## src/rtl/bus_master_if.sv

```systemverilog
// Single-outstanding bus master: takes one core request at a time, arbitrates for
// the shared bus, runs one address phase and waits for ready, grant loss or timeout.
module bus_master_if #(
   parameter logic [7:0] TIMEOUT = 8'd255
) (
   input  logic        clk,
   input  logic        rst,
   input  logic        cpu_req,
   input  logic        cpu_rw,
   input  logic [29:0] cpu_addr,
   input  logic [31:0] cpu_wr_data,
   output logic        cpu_busy,
   output logic [31:0] cpu_rd_data,
   output logic        cpu_done,
   output logic        cpu_err,
   output logic        bus_req,
   input  logic        bus_grnt,
   output logic        bus_as,
   output logic        bus_rw,
   output logic [29:0] bus_addr,
   output logic [31:0] bus_wr_data,
   input  logic [31:0] bus_rd_data,
   input  logic        bus_rdy
);

   localparam logic [1:0] ST_IDLE   = 2'd0;
   localparam logic [1:0] ST_REQ    = 2'd1;
   localparam logic [1:0] ST_ACCESS = 2'd2;
   localparam logic [1:0] ST_WAIT   = 2'd3;

   logic [1:0]  state_q, state_d;
   logic [7:0]  cnt_q, cnt_d;
   logic        rw_q, rw_d;
   logic [29:0] addr_q, addr_d;
   logic [31:0] wdata_q, wdata_d;
   logic [31:0] rd_data_q, rd_data_d;
   logic        done_q, done_d;
   logic        err_q, err_d;
   logic [7:0]  cnt_inc;
   logic        in_xfer;

   assign cnt_inc = cnt_q + 8'd1;
   assign in_xfer = (state_q == ST_ACCESS) || (state_q == ST_WAIT);

   always_comb begin
      state_d   = state_q;
      cnt_d     = cnt_q;
      rw_d      = rw_q;
      addr_d    = addr_q;
      wdata_d   = wdata_q;
      rd_data_d = rd_data_q;
      done_d    = 1'b0;
      err_d     = 1'b0;
      case (state_q)
         ST_IDLE: begin
            if (cpu_req) begin
               rw_d    = cpu_rw;
               addr_d  = cpu_addr;
               wdata_d = cpu_wr_data;
               state_d = ST_REQ;
            end
         end
         ST_REQ: begin
            if (bus_grnt) begin
               cnt_d   = 8'd0;
               state_d = ST_ACCESS;
            end
         end
         ST_ACCESS, ST_WAIT: begin
            // Grant loss beats ready; ready beats a coincident timeout.
            if (!bus_grnt) begin
               err_d   = 1'b1;
               state_d = ST_IDLE;
            end else if (bus_rdy) begin
               done_d  = 1'b1;
               state_d = ST_IDLE;
               if (rw_q) begin
                  rd_data_d = bus_rd_data;
               end
            end else if (cnt_inc == TIMEOUT) begin
               err_d   = 1'b1;
               state_d = ST_IDLE;
            end else begin
               cnt_d   = cnt_inc;
               state_d = ST_WAIT;
            end
         end
         default: begin
            state_d = ST_IDLE;
         end
      endcase
   end

   always_ff @(posedge clk) begin
      if (rst) begin
         state_q   <= ST_IDLE;
         cnt_q     <= 8'd0;
         rw_q      <= 1'b0;
         addr_q    <= 30'd0;
         wdata_q   <= 32'd0;
         rd_data_q <= 32'd0;
         done_q    <= 1'b0;
         err_q     <= 1'b0;
      end else begin
         state_q   <= state_d;
         cnt_q     <= cnt_d;
         rw_q      <= rw_d;
         addr_q    <= addr_d;
         wdata_q   <= wdata_d;
         rd_data_q <= rd_data_d;
         done_q    <= done_d;
         err_q     <= err_d;
      end
   end

   // Bus-side signals are gated by state so the bus sees zeros when not transferring.
   assign cpu_busy    = (state_q != ST_IDLE);
   assign bus_req     = (state_q != ST_IDLE);
   assign bus_as      = (state_q == ST_ACCESS);
   assign bus_rw      = in_xfer ? rw_q : 1'b0;
   assign bus_addr    = in_xfer ? addr_q : 30'd0;
   assign bus_wr_data = in_xfer ? wdata_q : 32'd0;
   assign cpu_rd_data = rd_data_q;
   assign cpu_done    = done_q;
   assign cpu_err     = err_q;

endmodule
```

## config.mk

```make
export PLATFORM = asap7
export DESIGN_NAME = bus_master_if
export DESIGN_NICKNAME = d
export VERILOG_FILES = /design/src/rtl/bus_master_if.sv
export SDC_FILE = /design/constraint.sdc
export NUM_CORES = 1
export LEC_CHECK = 0
export BUFFER_PORTS_ARGS = -buffer_cell BUFx4_ASAP7_75t_R
export CAP_MARGIN = 20
export CORE_MARGIN = 1.2
export CORE_UTILIZATION = 36
export CORNER = TC
export DETAILED_ROUTE_END_ITERATION = 12
export GPL_ROUTABILITY_DRIVEN = 0
export GPL_TIMING_DRIVEN = 0
export PLACE_DENSITY_LB_ADDON = 0.3
export SLEW_MARGIN = 20
export SYNTH_ARGS = -nofsm -noshare
export SYNTH_HDL_FRONTEND = slang
export SYNTH_SLANG_ARGS = --single-unit
```

## constraint.sdc

```tcl
# times in ps, capacitances in fF
create_clock -name clk -period 588 [get_ports clk]
set_input_delay 29.4 -clock clk [delete_from_list [all_inputs] [get_ports clk]]
set_output_delay 29.4 -clock clk [all_outputs]
set_load 1 [all_outputs]
```

== Word level (Yosys, flattened, before mapping) ==
Index checks and enable logic that the tools add are counted.
Storage, ports and cells
  flip-flop bits (word level): 107
  input port bits: 100
  output and inout bits: 100
  logic and storage cells: 49
Operators by class
  add/sub/neg operators: 1
  equality and inequality tests: 9
  multiplexer cells: 18
  bitwise logic cells: 2
  reduce and logical (&&, ||, !) cells: 11
Operator list (count)
  $mux 32: 1
  $mux 8: 4
  $mux 30: 1
  $pmux 8 s2: 1
  $mux 2: 5
  $ne 2x2->1 const B: 5
  $add 8x1->8 const B: 1
  $eq 8x8->1 const B: 1
  $pmux 2 s3: 1
  $mux 1: 5
  $reduce_and 5->1: 1
  $eq 2x2->1 const B: 2
  $reduce_and 2->1: 2
  $reduce_and 4->1: 1
  $reduce_bool 2->1: 2
  $reduce_or 2->1: 2
  $reduce_or 3->1: 1
  $eq 2x1->1 const B: 1
  $logic_not 2->1: 1
  $not 1->1: 2
  $logic_or 1x1->1: 1

== Logic depth before layout (Yosys ltp) ==
Gate-level depths: netlist (run 1).
  word-level depth: 6
  gate-level depth with buffers: 7

== Worst setup path before layout (run 1) ==
Ideal clock, no wire load.
  path kind: flip-flop to flip-flop
  start: register cnt_q[6]
  end: register cnt_q[1]
  library setup time: 5.7 ps
  arrival time: 242.1 ps
  data required time: 582.3 ps
  path slack: 340.2 ps
  stages on the path, launching flop included: 6
  cell sequence: DFFHQNx1 > BUFx6f > OR4x1 > OR5x2 > OA211x2 > AO21x2
Between the ends
  word-level cells in the longest chain between the ends: 4
RTL lines
  start, declared: line 32  | logic [7:0] cnt_q, cnt_d;
  start signal, assigned: line 106  | cnt_q <= cnt_d;
  $add 8x1->8: line 42  | assign cnt_inc = cnt_q + 8'd1;
  $eq 8x8->1: line 80  | end else if (cnt_inc == TIMEOUT) begin
  $ne 2x2->1 (no source line)
  $reduce_and 5->1 (no source line)
No other way between the ends.
A chain may end at the register's enable or synchronous reset.

== Final worst setup path (run 1) ==
  start: register state_q[1]
  end: output port bus_addr[21]
Between the ends
  word-level cells in the longest chain between the ends: 3
RTL lines
  start, declared: line 31  | logic [1:0] state_q, state_d;
  start signal, assigned: line 105  | state_q <= state_d;
  $eq 2x2->1: line 43  | assign in_xfer = (state_q == ST_ACCESS) || (state_q == ST_WAIT);
  $logic_or 1x1->1 (*): line 43
  $mux 30 (*): line 121  | assign bus_addr = in_xfer ? addr_q : 30'd0;
  end, declared: line 20  | output logic [29:0] bus_addr,
Every way passes the cells marked *; elsewhere a longest branch is shown, timed or not.

==> results of run 1 <==
==> layout make-up <==
type	count	area [µm²]	area share, %
multi-input combinational	310	31.41	31.35
sequential	107	31.20	31.15
timing repair buffer	299	27.57	27.53
buffer	43	3.412	3.406
tap	100	2.916	2.911
inverter	46	2.012	2.009
clock buffer	11	1.239	1.237
clock inverter	4	0.4082	0.4076
==> state kept, by name, summed over array words and instances, names as in the netlist <==
register and flops:
addr_q 30, cnt_q 8, cpu_done 1, cpu_err 1, cpu_rd_data 32, rw_q 1
state_q 2, wdata_q 32
==> repair_timing <==
item | in CTS | in global routing
hold endpoints to repair | 99 | 0
gates resized for setup | 0 | 0
setup buffers | 0 | 0
endpoints found under the setup margin | 0 | 0
hold buffers | 101 | 0
==> metrics by stage <==
step,hold slack (ps),power [mW]
after floorplan,26.81,0.2937
after global placement,54.67,0.3215
after detailed placement,54.47,0.3225
after CTS,7.488,0.4439
after global routing,5.272,0.4538
final,9.980,0.4408
==> worst reg2reg max path: stages (launching register included) <==
cell	delay [ps]
DFFHQNx1	79
NAND2x2	23
OR2x2	23
BUFx3	26
BUFx3	36
BUFx2	39
OA211x2	34
==> cell families (layout without fill, tap and decap cells) <==
group / Yosys count / after routing / share of synthesized area [%]
DFF: 107 / 107 / 45.86
buffers and inverters: 89 / 403 / 7.973
and+or+nand+nor: 195 / 195 / 25.59
xor gates and xnor gates: 1 / 1 / 0.2357
AOI/OAI and AO/OA: 114 / 114 / 20.34
==> layout by cell type, fill, tap and decap left out, types with 5 or more instances in the layout <==
cell / instances
OA211x2: 96
BUFx3: 5
NOR2x1: 69
AND2x2: 7
NAND2x1: 98
DFFHQNx1: 107
BUFx4: 207
INVx1: 46
BUFx2: 135
==> worst paths after layout <==
| path | endpoint | slack (ps) |
|---|---|---|
| max reg2reg | wdata_q[9] | 316 |
| min | state_q[1] | 10 |
| min reg2reg | cnt_q[6] | 67 |
| max | bus_addr[21] | 260 |
==> power by group through the flow <==
stage | Clock [mW] | Combinational, mW | Sequential [mW]
after floorplan | 0 | 0.0444 | 0.249
after global placement | 0 | 0.0713 | 0.250
after detailed placement | 0 | 0.0721 | 0.250
after CTS | 0.119 | 0.0841 | 0.241
after global routing | 0.124 | 0.0878 | 0.242
final | 0.116 | 0.0836 | 0.241
==> routing by layer <==
metal / share of wire, % / GRT usage, % / vias up
M3: 44 / 15.92 / 388
M1: - / - / 2305
M7: 0 / 0 / -
M4: 10 / 3.587 / 100
M6: 0 / 0 / 0
M2: 40 / 18.58 / 2983
M5: 5.5 / 3.342 / 0
==> results.json, run 1 <==
{
  "cts_buffer_depth": 2,
  "crit_top_cell": "BUFx2",
  "clock.fmax_ghz": 3.051,
  "crit_type": "reg2out",
  "htreeDepth": 3,
  "cpPeakStageDelay_ps": 55,
  "io-pin-count": 200,
  "fin_worst_skew_ps": 5.032,
  "clock_latency_ps": 68,
  "finalWirelength_um": 1807,
  "grt_pass1_wl_um": 2856,
  "cp_num_buf_inv": 4,
  "arrival_ps": 298,
  "syn-cell-area_um2": 68.03,
  "worst_pin_slew_ps": 61.96,
  "rsz0062_at_grt": "false",
  "grt_max_degree": 18,
  "holdPathStages": 4,
  "overflow": 0,
  "clk_pin_slew_worst_paths_ps": 32,
  "vdd_drop_max_uv": 1532,
  "m3RoutedLength_um": 802,
  "syn_inst": 506,
  "r2r-start": "state_q[0]",
  "avgViaCountPerCell": 6.278,
  "post-synth-top-count-cell": "DFFHQNx1",
  "grt.total_usage_pct": 8.448,
  "postRouteAntennaNets": 0,
  "hpwlAfterDp_um": 1374,
  "fin_area_um2": 100.2,
  "cp.depth": 5,
  "setup-violations-final": 0,
  "yosys_register_bits": 107,
  "end_kind": "output pin",
  "holdCritStartpoint": "rst",
  "period_share_pct": 55.74,
  "powerDensity_nw_per_um2": 4400,
  "ys_types": 31,
  "synth_largest_area_cell": "DFFHQNx1",
  "final_nets": 916,
  "synth_flop_cell": "DFFHQNx1",
  "first_pass_iters": 4,
  "synthTopCellsByArea": "DFFHQNx1 (46%), OA211x2 (16%), NAND2x1 (13%)",
  "max_slew_margin_pct": 80.64,
  "worstRegToRegCells": 6,
  "synth_commonest_cells": "DFFHQNx1 (107), NAND2x1 (98), OA211x2 (96)",
  "power_switching_mw": 0.1176,
  "dpl_cell_area_um2": 91.15,
  "worst_setup_path_start_kind": "flop",
  "die_x_um": 16.15,
  "drcViolationCount": 0,
  "cts_sinks": 107,
  "p_leak_nw": 100.7,
  "setup_ws_ps": 260.3,
  "die_area_um2": 260.7,
  "status": "completed",
  "maxCapViolations": 0,
  "cp_cell_sequence": "BUFx3 > BUFx2 > BUFx2 > NOR2x1 > BUFx4",
  "ys_seq_area_share_pct": 45.86,
  "routed-wl-m4_um": 182,
  "m2_length_um": 723,
  "avgSynthCellArea_um2": 0.1344,
  "portBuffers": 198,
  "path_max_fanout": 10,
  "fillerInstances": 910,
  "crit_family": "buffers and inverters",
  "synth_fp_nets": 606,
  "pwr-share-clk_pct": 26.3,
  "coreArea_um2": 184.4,
  "synth_top_area_share_pct": 45.86,
  "rows": 50,
  "comb_power_share_pct": 19.0,
  "num_vias": 5776,
  "fin_crit_ps": 327.7,
  "hp-class": "in2reg",
  "root_buffer": "BUFx4",
  "internal-power_mw": 0.3231,
  "cts_tree": "done",
  "slowest_stage": "DFFHQNx1",
  "drive_gt1_share_pct": 58.17,
  "detail_route.wl_per_cell_um": 1.964,
  "area_growth_pct": 47.24,
  "drv_slew": 0,
  "diodes": 0,
  "die_height_um": 16.15,
  "cp-startpoint": "state_q[1]",
  "stdcell_count": 920,
  "crit_required_ps": 559,
  "cts_buffers": 9,
  "finish.utilization_pct": 54.31,
  "dpl_worst_slack_ps": 314.6,
  "async_reset_ff_share_pct": 0,
  "seq_power_share_pct": 54.7,
  "initial_core_util_pct": 36.89,
  "yosys_warnings": 1,
  "grt_pass1_vias": 5760,
  "dp_cells": 804,
  "switching_share_pct": 26.68,
  "tns_ps": 0,
  "hold_violations": 0,
  "drt-initial-drc-count": 100
}
No activity file was read; power rests on OpenSTA's default activity.
==> run 2: changes to the inputs <==
Settings changed: ABC_AREA from default to 1.
Clock period 588 ps to 260 ps, I/O delays scaled along.
==> results.json, run 2 <==
{
  "dpl_worst_slack_ps": -27.97,
  "avgSynthCellArea_um2": 0.1322,
  "overflow": 0,
  "power_mw": 1.105,
  "p_leak_nw": 121.6,
  "m3_usage_pct": 17.55,
  "layout_commonest_cell": "BUFx2",
  "cp-startpoint": "state_q[1]",
  "synth_commonest_cells": "DFFHQNx1 (107), NAND2x1 (101), OA211x2 (95)",
  "synthTopCellsByArea": "DFFHQNx1 (45%), OA211x2 (16%), NAND2x1 (13%)",
  "area_growth_pct": 64.52,
  "die_x_um": 16.31,
  "fin_crit_ps": 265.7,
  "reg2reg_slack_ps": -6,
  "finalWirelength_um": 2002,
  "end_kind": "flop",
  "io-pin-count": 200,
  "diodes": 0,
  "cts_tree": "done",
  "clock_latency_ps": 68,
  "crit_type": "reg2reg",
  "hp-class": "in2reg",
  "setup_ws_ps": -5.652,
  "fin_worst_skew_ps": 5.858,
  "use_m2_pct": 18.47,
  "drive_gt1_share_pct": 61.60,
  "arrival_ps": 330,
  "holdCritStartpoint": "bus_rdy",
  "worst_setup_path_start_kind": "flop",
  "period_share_pct": 102.2,
  "grt.total_usage_pct": 8.857,
  "stdcell_count": 1061,
  "grt_max_degree": 19,
  "mostFrequentLayoutCells": "BUFx2 (224), BUFx4 (187), DFFHQNx1 (107)",
  "max_slew_margin_pct": 78.27,
  "grt.busiest_layer": "M2",
  "holdPathStages": 4,
  "grt_pass1_wl_um": 3052,
  "fillerInstances": 894,
  "status": "finished, violations left",
  "min_to": "cpu_done",
  "maxCapViolations": 0,
  "clk_pin_slew_worst_paths_ps": 33,
  "root_buffer": "BUFx4",
  "synth_top_area_share_pct": 44.77,
  "first_pass_iters": 4,
  "r2r-start": "state_q[1]",
  "powerDensity_nw_per_um2": 9636,
  "yosys_register_bits": 107,
  "async_reset_ff_share_pct": 0,
  "coreArea_um2": 186.6,
  "m4_usage_pct": 2.806,
  "cts_buffer_depth": 2,
  "synth_fp_nets": 627,
  "postRouteAntennaNets": 0,
  "rsz0062_at_grt": "true",
  "violations": "setup timing",
  "die_area_um2": 266.1,
  "clock.fmax_ghz": 3.764,
  "worst_r2r_endpoint": "cnt_q[5]",
  "drcViolationCount": 0,
  "num_vias": 6488,
  "drv_slew": 0,
  "detail_route.wl_per_cell_um": 1.887,
  "syn_inst": 527,
  "vdd_drop_max_uv": 3523,
  "die_height_um": 16.31,
  "synth_flop_cell": "DFFHQNx1",
  "synth_largest_area_cell": "DFFHQNx1",
  "worst_pin_slew_ps": 69.53,
  "initial_core_util_pct": 37.34,
  "htreeDepth": 3,
  "rows": 50,
  "post-synth-top-count-cell": "DFFHQNx1",
  "path_max_fanout": 10,
  "yosys_warnings": 1,
  "dp_cells": 825,
  "setup-violations-final": 7,
  "crit_required_ps": 324,
  "worstRegToRegCells": 7,
  "finish.utilization_pct": 61.44,
  "grt_pass1_vias": 6305,
  "cts_sinks": 107,
  "drt-initial-drc-count": 82,
  "ys_seq_area_share_pct": 44.77,
  "final_nets": 1056,
  "hold_violations": 0,
  "hpwlAfterDp_um": 1415,
  "syn-cell-area_um2": 69.69,
  "cts_buffers": 9,
  "portBuffers": 198,
  "ys_types": 20,
  "avgViaCountPerCell": 6.115
}
[run 2: cell count changes in the layout (fill, tap and decap cells not counted), sizes merged, moves of 4 or more]
cell / delta
AOI21: +12
BUF: +118
OR4: -4
NAND3: +8
OAI21: +11
NOR2: +4
AND2: -4
INV: +4
NAND2: +4
[run 2: per-layer routing]
| metal | vias to the layer above | routed length, µm |
|---|---|---|
| M7 | - | 0 |
| M5 | 0 | 141 |
| M2 | 3365 | 732 |
| M3 | 398 | 962 |
| M4 | 134 | 166 |
| M1 | 2591 | - |
| M6 | 0 | 0 |
[run 2: timing repair]
item	4_1_cts	5_1_grt
hold buffers	170	27
gates resized for setup	31	40
setup buffers	7	12
endpoints found under the setup margin	71	79
pin swaps	2	4
cloned	0	4
endpoints found under the hold margin	106	14
[run 2: final cells by class]
class | instances | area, µm² | area share, %
inverters | 52 | 2.333 | 2.035
multi-input cells | 327 | 33.43 | 29.16
plain buffers | 41 | 4.447 | 3.878
flip-flops and latches | 107 | 31.20 | 27.21
clock inverters | 4 | 0.7873 | 0.6867
repair buffers | 418 | 37.54 | 32.74
well taps | 100 | 2.916 | 2.543
clock buffers | 12 | 1.997 | 1.742
[run 2: worst max-delay path by stage]
stage	to	slack, ps	cells past startpoint
2_1_floorplan	state_q[0]	-5	7
3_3_place_gp	state_q[1]	-26	7
3_5_place_dp	state_q[1]	-28	7
4_1_cts	bus_wr_data[1]	-4	5
5_1_grt	cnt_q[5]	-11	7
6_report	cnt_q[5]	-6	7
[run 2: cells by family (layout without fill, tap and decap cells)]
logic type / after synthesis / count (layout) / share of synthesized area (%)
flops: 107 / 107 / 44.77
simple gates: 199 / 199 / 26.19
xor+xnor: 1 / 1 / 0.2301
compound gates: 127 / 127 / 21.05
buf+inv: 93 / 527 / 7.762
[run 2: per-stage QoR]
| step | hold slack, ps | setup TNS, ps | instance area, µm² |
|---|---|---|---|
| global route | 4.226 | -247.8 | 114.7 |
| CTS | -21.03 | -39.82 | 110.0 |
| floorplan | 9.472 | -33.58 | 69.69 |
| global placement | 38.77 | -250.8 | 92.82 |
| detailed placement | 39.42 | -270.1 | 92.82 |
| finish | 7.133 | -25.03 | 114.7 |
[run 2: worst max-delay path, cell delays in order (launching register included)]
cell	delay, ps
DFFHQNx1	59
BUFx6f	25
BUFx3	21
AND3x1	24
BUFx2	43
INVx2	39
NAND3x1	33
AOI21x1	12
[run 2: power by group]
group          total [mW]  switching [mW]  internal (mW)
clock network       0.340           0.175          0.164
logic               0.220          0.0831          0.137
registers           0.545          0.0250          0.520
total                1.10           0.284          0.821
